--- config.mk ---
export PLATFORM = ihp-sg13g2
export DESIGN_NAME = mem_access_stage_flat
export DESIGN_NICKNAME = d
export VERILOG_FILES = /design/src/rtl/mem_access_stage_if.sv /design/src/rtl/mem_access_stage.sv /design/src/flat_wrapper.sv
export SDC_FILE = /design/constraint.sdc
export NUM_CORES = 1
export LEC_CHECK = 0
export BUFFER_PORTS_ARGS = -buffer_cell sg13g2_buf_2
export CORE_ASPECT_RATIO = 0.6
export CORE_MARGIN = 17
export CORE_UTILIZATION = 45
export CTS_CLUSTER_SIZE = 8
export DETAILED_ROUTE_END_ITERATION = 8
export GPL_TIMING_DRIVEN = 0
export PLACE_DENSITY = 0.76
export SLEW_MARGIN = 20
export SYNTH_ARGS = -nofsm -noshare
export SYNTH_HDL_FRONTEND = slang
export SYNTH_SLANG_ARGS = --single-unit
export TNS_END_PERCENT = 1
--- constraint.sdc ---
create_clock -name clk -period 2.43 [get_ports clk]
set_input_delay 0.486 -clock clk [delete_from_list [all_inputs] [get_ports clk]]
set_output_delay 0.486 -clock clk [all_outputs]
set_load 0.01 [all_outputs]
--- src/rtl/mem_access_stage_if.sv ---
// Bundle of the MEM stage's EX/MEM-side inputs, data-memory port and WB-side outputs.
// The slave view belongs to the stage; the master view belongs to whatever surrounds it.
interface mem_access_stage_if;
  logic        in_valid;
  logic        in_ready;
  logic        flush;
  logic        MemRead;
  logic        MemWrite;
  logic [1:0]  mem_size;
  logic        mem_unsigned;
  logic        RegWrite;
  logic [4:0]  rd;
  logic [1:0]  DatatoReg;
  logic [31:0] pc_4;
  logic [31:0] lui_32;
  logic [31:0] ALU_result;
  logic [31:0] store_data;

  logic        dmem_req;
  logic        dmem_we;
  logic [31:0] dmem_addr;
  logic [3:0]  dmem_be;
  logic [31:0] dmem_wdata;
  logic        dmem_ack;
  logic [31:0] dmem_rdata;

  logic        wb_valid;
  logic        wb_RegWrite;
  logic [4:0]  wb_rd;
  logic [1:0]  wb_DatatoReg;
  logic [31:0] wb_pc_4;
  logic [31:0] wb_lui_32;
  logic [31:0] wb_mem_data_out;
  logic [31:0] wb_ALU_result;
  logic        addr_err;
  logic        bus_err;

  modport slave (
    input  in_valid, flush, MemRead, MemWrite, mem_size, mem_unsigned, RegWrite, rd,
           DatatoReg, pc_4, lui_32, ALU_result, store_data, dmem_ack, dmem_rdata,
    output in_ready, dmem_req, dmem_we, dmem_addr, dmem_be, dmem_wdata,
           wb_valid, wb_RegWrite, wb_rd, wb_DatatoReg, wb_pc_4, wb_lui_32,
           wb_mem_data_out, wb_ALU_result, addr_err, bus_err
  );

  modport master (
    output in_valid, flush, MemRead, MemWrite, mem_size, mem_unsigned, RegWrite, rd,
           DatatoReg, pc_4, lui_32, ALU_result, store_data, dmem_ack, dmem_rdata,
    input  in_ready, dmem_req, dmem_we, dmem_addr, dmem_be, dmem_wdata,
           wb_valid, wb_RegWrite, wb_rd, wb_DatatoReg, wb_pc_4, wb_lui_32,
           wb_mem_data_out, wb_ALU_result, addr_err, bus_err
  );
endinterface

--- src/rtl/mem_access_stage.sv ---
// MEM stage with MEM/WB register: one instruction per handshake, req/ack data-memory
// access with lane alignment, misalignment trap and access timeout.
module mem_access_stage #(
  parameter int unsigned TIMEOUT = 16,
  parameter int unsigned CNT_W   = 5
) (
  input  logic              clk,
  input  logic              reset,
  mem_access_stage_if.slave bus
);

  typedef enum logic {IDLE, BUSY} state_e;

  localparam logic [CNT_W-1:0] CNT_LAST = CNT_W'(TIMEOUT - 1);

  state_e           state_q, state_d;
  logic [CNT_W-1:0] cnt_q, cnt_d;
  logic             flush_q, flush_d;

  logic        re_q, re_d;
  logic        we_q, we_d;
  logic        uns_q, uns_d;
  logic        rw_q, rw_d;
  logic [1:0]  size_q, size_d;
  logic [1:0]  dtr_q, dtr_d;
  logic [4:0]  rd_q, rd_d;
  logic [31:0] pc4_q, pc4_d;
  logic [31:0] lui_q, lui_d;
  logic [31:0] alu_q, alu_d;
  logic [31:0] wdata_q, wdata_d;
  logic [3:0]  be_q, be_d;

  logic        wb_valid_q, wb_valid_d;
  logic        wb_rw_q, wb_rw_d;
  logic [4:0]  wb_rd_q, wb_rd_d;
  logic [1:0]  wb_dtr_q, wb_dtr_d;
  logic [31:0] wb_pc4_q, wb_pc4_d;
  logic [31:0] wb_lui_q, wb_lui_d;
  logic [31:0] wb_mem_q, wb_mem_d;
  logic [31:0] wb_alu_q, wb_alu_d;
  logic        addr_err_q, addr_err_d;
  logic        bus_err_q, bus_err_d;

  logic        is_mem;
  logic        misaligned;
  logic [3:0]  in_be;
  logic [31:0] in_wdata;
  logic [7:0]  byte_sel;
  logic [15:0] half_sel;
  logic [31:0] load_data;
  logic        squash;
  logic        busy;

  // Lane decode of the incoming instruction, captured at accept.
  always_comb begin
    is_mem     = bus.MemRead | bus.MemWrite;
    misaligned = 1'b0;
    in_be      = 4'b1111;
    in_wdata   = bus.store_data;
    case (bus.mem_size)
      2'b00: begin
        in_be    = 4'b0001 << bus.ALU_result[1:0];
        in_wdata = {4{bus.store_data[7:0]}};
      end
      2'b01: begin
        misaligned = bus.ALU_result[0];
        in_be      = bus.ALU_result[1] ? 4'b1100 : 4'b0011;
        in_wdata   = {2{bus.store_data[15:0]}};
      end
      default: misaligned = |bus.ALU_result[1:0];
    endcase
    if (!bus.MemWrite) in_wdata = '0;
  end

  // Load lane extraction uses the captured address/size, read data arrives with ack.
  always_comb begin
    byte_sel  = 8'(bus.dmem_rdata >> {alu_q[1:0], 3'b000});
    half_sel  = 16'(bus.dmem_rdata >> {alu_q[1], 4'b0000});
    load_data = bus.dmem_rdata;
    case (size_q)
      2'b00:   load_data = uns_q ? {24'b0, byte_sel} : {{24{byte_sel[7]}}, byte_sel};
      2'b01:   load_data = uns_q ? {16'b0, half_sel} : {{16{half_sel[15]}}, half_sel};
      default: load_data = bus.dmem_rdata;
    endcase
  end

  always_comb begin
    state_d    = state_q;
    cnt_d      = cnt_q;
    flush_d    = flush_q;
    re_d       = re_q;
    we_d       = we_q;
    uns_d      = uns_q;
    rw_d       = rw_q;
    size_d     = size_q;
    dtr_d      = dtr_q;
    rd_d       = rd_q;
    pc4_d      = pc4_q;
    lui_d      = lui_q;
    alu_d      = alu_q;
    wdata_d    = wdata_q;
    be_d       = be_q;
    wb_valid_d = 1'b0;
    addr_err_d = 1'b0;
    bus_err_d  = 1'b0;
    wb_rw_d    = wb_rw_q;
    wb_rd_d    = wb_rd_q;
    wb_dtr_d   = wb_dtr_q;
    wb_pc4_d   = wb_pc4_q;
    wb_lui_d   = wb_lui_q;
    wb_mem_d   = wb_mem_q;
    wb_alu_d   = wb_alu_q;
    squash     = flush_q | bus.flush;

    case (state_q)
      IDLE: begin
        if (bus.in_valid && !bus.flush) begin
          if (!is_mem || misaligned) begin
            wb_valid_d = 1'b1;
            addr_err_d = is_mem;
            wb_rw_d    = bus.RegWrite & ~is_mem;
            wb_rd_d    = bus.rd;
            wb_dtr_d   = bus.DatatoReg;
            wb_pc4_d   = bus.pc_4;
            wb_lui_d   = bus.lui_32;
            wb_alu_d   = bus.ALU_result;
            wb_mem_d   = '0;
          end else begin
            state_d = BUSY;
            cnt_d   = '0;
            flush_d = 1'b0;
            re_d    = bus.MemRead;
            we_d    = bus.MemWrite;
            uns_d   = bus.mem_unsigned;
            rw_d    = bus.RegWrite;
            size_d  = bus.mem_size;
            dtr_d   = bus.DatatoReg;
            rd_d    = bus.rd;
            pc4_d   = bus.pc_4;
            lui_d   = bus.lui_32;
            alu_d   = bus.ALU_result;
            wdata_d = in_wdata;
            be_d    = in_be;
          end
        end
      end
      BUSY: begin
        flush_d = squash;
        // Ack wins over timeout when both land on the same cycle.
        if (bus.dmem_ack || cnt_q == CNT_LAST) begin
          state_d    = IDLE;
          cnt_d      = '0;
          wb_valid_d = 1'b1;
          bus_err_d  = ~bus.dmem_ack;
          wb_rw_d    = rw_q & ~squash & bus.dmem_ack;
          wb_mem_d   = (re_q && bus.dmem_ack) ? load_data : '0;
          wb_rd_d    = rd_q;
          wb_dtr_d   = dtr_q;
          wb_pc4_d   = pc4_q;
          wb_lui_d   = lui_q;
          wb_alu_d   = alu_q;
        end else begin
          cnt_d = cnt_q + CNT_W'(1);
        end
      end
      default: state_d = IDLE;
    endcase
  end

  always_ff @(posedge clk) begin
    if (reset) begin
      state_q    <= IDLE;
      cnt_q      <= '0;
      flush_q    <= 1'b0;
      re_q       <= 1'b0;
      we_q       <= 1'b0;
      uns_q      <= 1'b0;
      rw_q       <= 1'b0;
      size_q     <= '0;
      dtr_q      <= '0;
      rd_q       <= '0;
      pc4_q      <= '0;
      lui_q      <= '0;
      alu_q      <= '0;
      wdata_q    <= '0;
      be_q       <= '0;
      wb_valid_q <= 1'b0;
      wb_rw_q    <= 1'b0;
      wb_rd_q    <= '0;
      wb_dtr_q   <= '0;
      wb_pc4_q   <= '0;
      wb_lui_q   <= '0;
      wb_mem_q   <= '0;
      wb_alu_q   <= '0;
      addr_err_q <= 1'b0;
      bus_err_q  <= 1'b0;
    end else begin
      state_q    <= state_d;
      cnt_q      <= cnt_d;
      flush_q    <= flush_d;
      re_q       <= re_d;
      we_q       <= we_d;
      uns_q      <= uns_d;
      rw_q       <= rw_d;
      size_q     <= size_d;
      dtr_q      <= dtr_d;
      rd_q       <= rd_d;
      pc4_q      <= pc4_d;
      lui_q      <= lui_d;
      alu_q      <= alu_d;
      wdata_q    <= wdata_d;
      be_q       <= be_d;
      wb_valid_q <= wb_valid_d;
      wb_rw_q    <= wb_rw_d;
      wb_rd_q    <= wb_rd_d;
      wb_dtr_q   <= wb_dtr_d;
      wb_pc4_q   <= wb_pc4_d;
      wb_lui_q   <= wb_lui_d;
      wb_mem_q   <= wb_mem_d;
      wb_alu_q   <= wb_alu_d;
      addr_err_q <= addr_err_d;
      bus_err_q  <= bus_err_d;
    end
  end

  assign busy                = (state_q == BUSY);
  assign bus.in_ready        = (state_q == IDLE);
  assign bus.dmem_req        = busy;
  assign bus.dmem_we         = busy & we_q;
  assign bus.dmem_addr       = busy ? {alu_q[31:2], 2'b00} : '0;
  assign bus.dmem_be         = busy ? be_q : '0;
  assign bus.dmem_wdata      = busy ? wdata_q : '0;
  assign bus.wb_valid        = wb_valid_q;
  assign bus.wb_RegWrite     = wb_rw_q;
  assign bus.wb_rd           = wb_rd_q;
  assign bus.wb_DatatoReg    = wb_dtr_q;
  assign bus.wb_pc_4         = wb_pc4_q;
  assign bus.wb_lui_32       = wb_lui_q;
  assign bus.wb_mem_data_out = wb_mem_q;
  assign bus.wb_ALU_result   = wb_alu_q;
  assign bus.addr_err        = addr_err_q;
  assign bus.bus_err         = bus_err_q;

endmodule

--- src/flat_wrapper.sv ---
// flat-port wrapper written by rule: the top's interface ports become plain ports
module mem_access_stage_flat 
#(
  parameter int unsigned TIMEOUT = 16,
  parameter int unsigned CNT_W   = 5
)
  (clk, reset, bus_in_valid, bus_flush, bus_MemRead, bus_MemWrite, bus_mem_size, bus_mem_unsigned, bus_RegWrite, bus_rd, bus_DatatoReg, bus_pc_4, bus_lui_32, bus_ALU_result, bus_store_data, bus_dmem_ack, bus_dmem_rdata, bus_in_ready, bus_dmem_req, bus_dmem_we, bus_dmem_addr, bus_dmem_be, bus_dmem_wdata, bus_wb_valid, bus_wb_RegWrite, bus_wb_rd, bus_wb_DatatoReg, bus_wb_pc_4, bus_wb_lui_32, bus_wb_mem_data_out, bus_wb_ALU_result, bus_addr_err, bus_bus_err);
  mem_access_stage_if bus_i ();
  input  logic clk;
  input  logic reset;
  input wire logic [$bits(bus_i.in_valid)-1:0] bus_in_valid;
  input wire logic [$bits(bus_i.flush)-1:0] bus_flush;
  input wire logic [$bits(bus_i.MemRead)-1:0] bus_MemRead;
  input wire logic [$bits(bus_i.MemWrite)-1:0] bus_MemWrite;
  input wire logic [$bits(bus_i.mem_size)-1:0] bus_mem_size;
  input wire logic [$bits(bus_i.mem_unsigned)-1:0] bus_mem_unsigned;
  input wire logic [$bits(bus_i.RegWrite)-1:0] bus_RegWrite;
  input wire logic [$bits(bus_i.rd)-1:0] bus_rd;
  input wire logic [$bits(bus_i.DatatoReg)-1:0] bus_DatatoReg;
  input wire logic [$bits(bus_i.pc_4)-1:0] bus_pc_4;
  input wire logic [$bits(bus_i.lui_32)-1:0] bus_lui_32;
  input wire logic [$bits(bus_i.ALU_result)-1:0] bus_ALU_result;
  input wire logic [$bits(bus_i.store_data)-1:0] bus_store_data;
  input wire logic [$bits(bus_i.dmem_ack)-1:0] bus_dmem_ack;
  input wire logic [$bits(bus_i.dmem_rdata)-1:0] bus_dmem_rdata;
  output wire logic [$bits(bus_i.in_ready)-1:0] bus_in_ready;
  output wire logic [$bits(bus_i.dmem_req)-1:0] bus_dmem_req;
  output wire logic [$bits(bus_i.dmem_we)-1:0] bus_dmem_we;
  output wire logic [$bits(bus_i.dmem_addr)-1:0] bus_dmem_addr;
  output wire logic [$bits(bus_i.dmem_be)-1:0] bus_dmem_be;
  output wire logic [$bits(bus_i.dmem_wdata)-1:0] bus_dmem_wdata;
  output wire logic [$bits(bus_i.wb_valid)-1:0] bus_wb_valid;
  output wire logic [$bits(bus_i.wb_RegWrite)-1:0] bus_wb_RegWrite;
  output wire logic [$bits(bus_i.wb_rd)-1:0] bus_wb_rd;
  output wire logic [$bits(bus_i.wb_DatatoReg)-1:0] bus_wb_DatatoReg;
  output wire logic [$bits(bus_i.wb_pc_4)-1:0] bus_wb_pc_4;
  output wire logic [$bits(bus_i.wb_lui_32)-1:0] bus_wb_lui_32;
  output wire logic [$bits(bus_i.wb_mem_data_out)-1:0] bus_wb_mem_data_out;
  output wire logic [$bits(bus_i.wb_ALU_result)-1:0] bus_wb_ALU_result;
  output wire logic [$bits(bus_i.addr_err)-1:0] bus_addr_err;
  output wire logic [$bits(bus_i.bus_err)-1:0] bus_bus_err;
  assign bus_i.in_valid = bus_in_valid;
  assign bus_i.flush = bus_flush;
  assign bus_i.MemRead = bus_MemRead;
  assign bus_i.MemWrite = bus_MemWrite;
  assign bus_i.mem_size = bus_mem_size;
  assign bus_i.mem_unsigned = bus_mem_unsigned;
  assign bus_i.RegWrite = bus_RegWrite;
  assign bus_i.rd = bus_rd;
  assign bus_i.DatatoReg = bus_DatatoReg;
  assign bus_i.pc_4 = bus_pc_4;
  assign bus_i.lui_32 = bus_lui_32;
  assign bus_i.ALU_result = bus_ALU_result;
  assign bus_i.store_data = bus_store_data;
  assign bus_i.dmem_ack = bus_dmem_ack;
  assign bus_i.dmem_rdata = bus_dmem_rdata;
  assign bus_in_ready = bus_i.in_ready;
  assign bus_dmem_req = bus_i.dmem_req;
  assign bus_dmem_we = bus_i.dmem_we;
  assign bus_dmem_addr = bus_i.dmem_addr;
  assign bus_dmem_be = bus_i.dmem_be;
  assign bus_dmem_wdata = bus_i.dmem_wdata;
  assign bus_wb_valid = bus_i.wb_valid;
  assign bus_wb_RegWrite = bus_i.wb_RegWrite;
  assign bus_wb_rd = bus_i.wb_rd;
  assign bus_wb_DatatoReg = bus_i.wb_DatatoReg;
  assign bus_wb_pc_4 = bus_i.wb_pc_4;
  assign bus_wb_lui_32 = bus_i.wb_lui_32;
  assign bus_wb_mem_data_out = bus_i.wb_mem_data_out;
  assign bus_wb_ALU_result = bus_i.wb_ALU_result;
  assign bus_addr_err = bus_i.addr_err;
  assign bus_bus_err = bus_i.bus_err;
  mem_access_stage #(.TIMEOUT(TIMEOUT), .CNT_W(CNT_W)) u_core (.clk(clk), .reset(reset), .bus(bus_i));
endmodule
==> results.tsv, run 1 <==
metric	value	unit
synth_cell_types	33	
htreeDepth	3	
fin_crit	2.33	ns
relSlewSlack	86.1	%
final_area	34600	um^2
core-area	56000	um^2
cts.path.max_buffers	3	
grtUsagemetal2	27.7	%
yosys.area.top_type_share	55.2	%
drive_gt1_share	21.4	%
fin_skew	0.0102	ns
drt_pass1_iterations	5	
fp.dieW	343	um
path_clk_slew	0.02	ns
die_h	220	um
dieArea	75400	um^2
yosys-top-cells-area	dfrbpq_1 (55%), nand2_1 (11%), o21ai_1 (9.1%)	
critical_path_class	input port to register	
insertion_delay	0.27	ns
rows	48	
p_per_area	358	nW/um^2
n_antenna_cell	0	
drt.antenna.violating_nets	0	
synth.cell_area	25800	um^2
cts-root-buf	buf_16	
grtUsageTotal	12.2	%
synth_top_area_cell	dfrbpq_1	
synth_seq_cells	291	
cp_data_arrival_time	2.46	ns
syn_area_per_cell	16.2	um^2
cp_max_fo	8	
setup_viol	0	
grt_pass1_wl	106000	um
endpoint_kind	register	
ios	388	
use_metal3	21.5	%
wire_per_inst	29.7	um
synth_warnings	1	
cts_tree	built	
num_vias	13500	
tap_cells	0	
place_ws	-0.439	ns
clock-sinks	291	
grt_use_metal4	0.271	%
synthToLayoutAreaGrowth	33.8	%
grt_pass1_vias	14200	
start_util	46.1	%
outcome	complete, no violations	
viasPerCell	5.54	
drv_cap	0	
yosysMostFrequentCell	nand2_1	
post-dp-hpwl	59600	um
antenna_found_initial	0	
yosys_most_used_dff	dfrbpq_1	
ir_drop	0.0118	V
drtIter0Drc	669	
grt_setup_unrepaired	false	
required	2.56	ns
slew_violations	0	
hold_class	register to register	
routed_wl	72500	um
fmax	429	MHz
worst_pin_slew	0.349	ns
p_leak	1560	nW
numCtsBuffers	46	
start_kind	input port	
grt_start_max_net_pins	9	
top_usage_layer	Metal2	
postCtsSetupRepairBufs	0	
portBuffers	383	
final_net_count	2618	
drv_fanout	0	
ys_seq_area_share	55.2	%
gp_congestion	0.580	
drcViolationCount	0	
synthTopCellsByCount	nand2_1 (378), dfrbpq_1 (291), o21ai_1 (260)	
cts_hold_buf	0	
netlist_instances	1599	
finalCritPeriodShare	95.9	%
gr-total-overflow	0	
place_area	32300	um^2
worst_slack	0.100	ns
finalHoldViolations	0	
[final cells by class]
type / count / area [um^2]
buffer: 132 / 1620
inverter: 18 / 99.8
tie: 293 / 2130
sequential: 291 / 14300
multi-input combinational: 1156 / 9850
timing repair buffer: 502 / 4340
fill: 2964 / 21400
clock buffer: 50 / 2270
[critical path, cell delays in order]
cell and delay [ns]:
buf_2 0.07, or2_1 0.09, buf_4 0.09, buf_1 0.20
a21o_1 0.17, buf_4 0.10, a21o_2 0.11, buf_8 0.10
buf_16 0.08, buf_2 0.29, buf_16 0.16, buf_1 0.27
o21ai_1 0.13, nor2_1 0.09
[registers in the layout (all words and copies together) (netlist names), 4 cells and up]
signal and count:
u_core.alu_q 32, u_core.be_q 4, u_core.bus.wb_ALU_result 32, u_core.bus.wb_lui_32 32, u_core.bus.wb_mem_data_out 32, u_core.bus.wb_pc_4 32
u_core.bus.wb_rd 5, u_core.cnt_q 5, u_core.lui_q 32, u_core.pc4_q 32, u_core.rd_q 5, u_core.wdata_q 32
[layer usage]
| metal | share of wire (%) | wire length (um) |
|---|---|---|
| Metal4 | 2.6 | 1870 |
| Metal2 | 50 | 36200 |
| Metal3 | 48 | 34500 |
| Metal5 | 0 | 0 |
[power breakdown]
| part | switching, W | total [W] | internal, W |
|---|---|---|---|
| Clock | 0.00151 | 0.00450 | 0.00299 |
| Combinational | 0.000615 | 0.00103 | 0.000410 |
| Sequential | 0.0000801 | 0.00685 | 0.00677 |
[final timing paths]
kind,slack [ns],startpoint,end,cells after the start
worst min register to register,0.28,u_core.alu_q[14],u_core.alu_q[14],2
worst max register to register,0.40,u_core.cnt_q[1],u_core.bus.wb_ALU_result[17],10
worst min-delay path,0.28,u_core.alu_q[14],u_core.alu_q[14],2
worst max-delay path,0.10,bus_mem_size[1],u_core.bus.wb_ALU_result[17],14
[per-stage QoR]
step / TNS, ns / hold WS (ns) / util (%) / std cells / power, W
floorplan: 0 / 0.249 / - / 1890 / 0.00741
finish: 0 / 0.280 / 61.7 / 2442 / 0.0124
global route: 0 / 0.293 / 61.7 / 2442 / 0.0127
CTS: 0 / 0.282 / 61.7 / 2442 / 0.0124
detailed placement: -21.82 / 0.275 / 57.7 / 2392 / 0.00790
global placement: 0 / 0.271 / 56.1 / 2273 / 0.00782
[kinds of logic (layout without fill, tap and decap cells)]
family | Yosys count | in the layout | synth area share [%]
AO/OA/AOI/OAI | 437 | 437 | 15.8
XOR/XNOR | 1 | 1 | 0.0562
buffers and inverters | 150 | 702 | 6.66
flip-flops | 291 | 291 | 55.2
multiplexers | 2 | 2 | 0.140
other | 2 | 293 | 0.0562
AND/OR/NAND/NOR | 716 | 716 | 22.2
[cell usage in the layout, fill, tap and decap left out]
master    netlist  routed
buf_2          40     425
nand2_1       378     378
dfrbpq_1      291     291
tiehi           1     291
o21ai_1       260     260
buf_1          53     170
and2_1        147     147
a21oi_1       137     137
nor2_1         66      66
buf_16          7      57
nor3_1         45      45
nor2b_1        42      42
a22oi_1        25      25
buf_4          22      22
inv_1          17      17
nand3_1        12      12
nand2b_1       12      12
buf_8          10      10
a21o_1         10      10
a21oi_2         4       4
or2_1           3       3
nand4_1         3       3
nand3b_1        2       2
mux2_1          2       2
nor4_1          2       2
tielo           1       2
inv_2           1       1
a21o_2          1       1
nand2_2         1       1
or3_1           1       1
xnor2_1         1       1
nor3_2          1       1
and4_1          1       1
[timing repair]
action	4_1_cts	5_1_grt
endpoints found under the setup margin	43	8
resized for setup	1	1
gates cloned	0	0
(Power assumes the default switching activity.)
==> inputs of run 2 (changes only) <==
--- a/config.mk
+++ b/config.mk
@@ -13,6 +13,7 @@
 export DETAILED_ROUTE_END_ITERATION = 8
 export GPL_TIMING_DRIVEN = 0
 export PLACE_DENSITY = 0.76
+export RECOVER_POWER = 100
 export SLEW_MARGIN = 20
 export SYNTH_ARGS = -nofsm -noshare
 export SYNTH_HDL_FRONTEND = slang
==> results.tsv, run 2 (same netlist as run 1, synthesis figures left out) <==
metric	value	unit
outcome	complete, no violations	
reg2reg_to	u_core.bus.wb_mem_data_out[29]	
switching_share	17.8	%
drive_gt1_share	10.7	%
ios	388	
place_area	32300	um^2
n_antenna_cell	0	
start_util	46.1	%
path_clk_slew	0.02	ns
crit_chain	buf_8 > buf_1 > buf_2 > buf_1 > buf_1 > buf_1 > buf_1 > and2_1 > buf_1	
grt_pass1_wl	106000	um
cts_tree	built	
drt.antenna.violating_nets	0	
synthToLayoutAreaGrowth	30.7	%
grt_setup_unrepaired	false	
postCtsSetupRepairBufs	0	
setup_viol	0	
place_ws	-0.439	ns
cp_top_family	buffers and inverters	
p_int	0.0101	W
cts-root-buf	buf_16	
slew_violations	0	
pwr-share-clk	36.6	%
drv_fanout	0	
wire_per_inst	29.6	um
numCtsBuffers	46	
drt_pass1_iterations	5	
seq_power_share	55.7	%
post-dp-hpwl	59600	um
fp.dieW	343	um
layout_commonest_cell	buf_1	
core-area	56000	um^2
rows	48	
grt_start_max_net_pins	9	
finalHoldViolations	0	
dieArea	75400	um^2
final_area	33800	um^2
insertion_delay	0.27	ns
critical_path_class	register to output port	
endpoint_kind	output port	
tap_cells	0	
worst_pin_slew	0.337	ns
ir_drop	0.0117	V
grt_pass1_vias	14200	
p_leak	1560	nW
cp_max_fo	8	
reg2reg_slack	0.36	ns
num_vias	13600	
holdPathStages	2	
drcViolationCount	0	
cts.path.max_buffers	3	
grtUsageTotal	12.2	%
drv_cap	0	
portBuffers	383	
viasPerCell	5.58	
placedCellCount	2392	
worst_hold_path.endpoint	u_core.alu_q[14]	
drtIter0Drc	694	
crit_top_cell	buf_1	
p_per_area	364	nW/um^2
hp-start	u_core.alu_q[14]	
fmax	445	MHz
die_h	220	um
gp_congestion	0.580	
fin_skew	0.0114	ns
switchingPower	0.00219	W
final_net_count	2618	
gr-total-overflow	0	
cts_hold_buf	0	
worst_slack	0.181	ns
pwr-share-comb	7.7	%
r2r_start	u_core.bus.dmem_req	
antenna_found_initial	0	
cpPeakStageDelay	0.20	ns
required	1.94	ns
worstRegToRegCells	13	
routed_wl	72200	um
cp_slowest_cell	dfrbpq_1	
start_kind	register	
clock-sinks	291	
n_fill_cell	3121	
relSlewSlack	86.6	%
htreeDepth	3	
final_cell_mix	buf_1 (423), nand2_1 (379), dfrbpq_1 (291), tiehi (291), o21ai_1 (260)	
finalCritPeriodShare	92.6	%
hold_class	register to register	
cp_data_arrival_time	1.76	ns
final_cells	2442	
fin_crit	2.25	ns
crit_buf_inv	8	
hold_slack	0.278	ns
## run 2: cell types whose count changed in the layout (fill, tap and decap cells not counted), sizes merged
cell / previous run / this run
dlygate4sd2: 0 / 1
buf: 684 / 682
dlygate4sd1: 0 / 1
## run 2: repair_timing
item | in CTS | in global routing
endpoints found under the setup margin | 43 | 8
hold endpoints to repair | 0 | 0
resized for setup | 1 | 1
## run 2: per-stage QoR
step | total power (W) | TNS [ns] | util, %
after floorplan | 0.00741 | 0 | -
after global placement | 0.00782 | 0 | 56.1
after detailed placement | 0.00790 | -21.82 | 57.7
after CTS | 0.0124 | 0 | 61.7
after global routing | 0.0126 | 0 | 60.3
final | 0.0123 | 0 | 60.3
## run 2: cell type report
class / instances / area, um^2 / share of cell area (%)
plain buffers: 132 / 1250 / 3.69
inverters: 18 / 98.0 / 0.290
repair buffers: 502 / 3970 / 11.7
multi-input cells: 1156 / 9820 / 29.1
clock buffers: 50 / 2270 / 6.71
flip-flops and latches: 291 / 14300 / 42.2
tie cells: 293 / 2130 / 6.29
## run 2: worst reg2reg max path, stage delays in order, from the launching register on
cell	delay, ns
dfrbpq_1	0.20
buf_8	0.09
nand2_1	0.07
nor3_1	0.11
buf_1	0.14
buf_1	0.19
nand4_1	0.13
dlygate4sd2_1	0.27
buf_1	0.16
and2_1	0.10
buf_1	0.13
buf_1	0.12
buf_1	0.17
nand2_1	0.06
## run 2: power by group through the flow
stage	Clock (W)	Combinational, W	Sequential, W
after floorplan	0	0.000508	0.00690
after global placement	0	0.000930	0.00689
after detailed placement	0	0.00101	0.00689
after CTS	0.00452	0.00101	0.00684
after global routing	0.00469	0.00105	0.00685
final	0.00450	0.000949	0.00684
## run 2: worst max path at each step
stage | start | end | slack, ns | cells after the start
5_1_grt | bus_mem_size[1] | u_core.pc4_q[2] | 0.02 | 12
2_1_floorplan | bus_ALU_result[1] | u_core.bus.wb_ALU_result[1] | 0.94 | 10
3_5_place_dp | bus_mem_size[1] | u_core.bus.wb_ALU_result[17] | -0.44 | 14
3_3_place_gp | reset | u_core.bus.addr_err | 0.54 | 6
4_1_cts | u_core.bus.dmem_req | bus_dmem_wdata[0] | 0.07 | 9
6_report | u_core.bus.dmem_req | bus_dmem_wdata[0] | 0.18 | 9
## run 2: routing by layer
layer	GRT usage [%]	wire length (um)	vias to the layer above
Metal2	27.7	35200	6322
Metal4	0.271	2620	4
Metal1	-	-	6922
Metal5	0	11	-
Metal3	21.5	34400	373
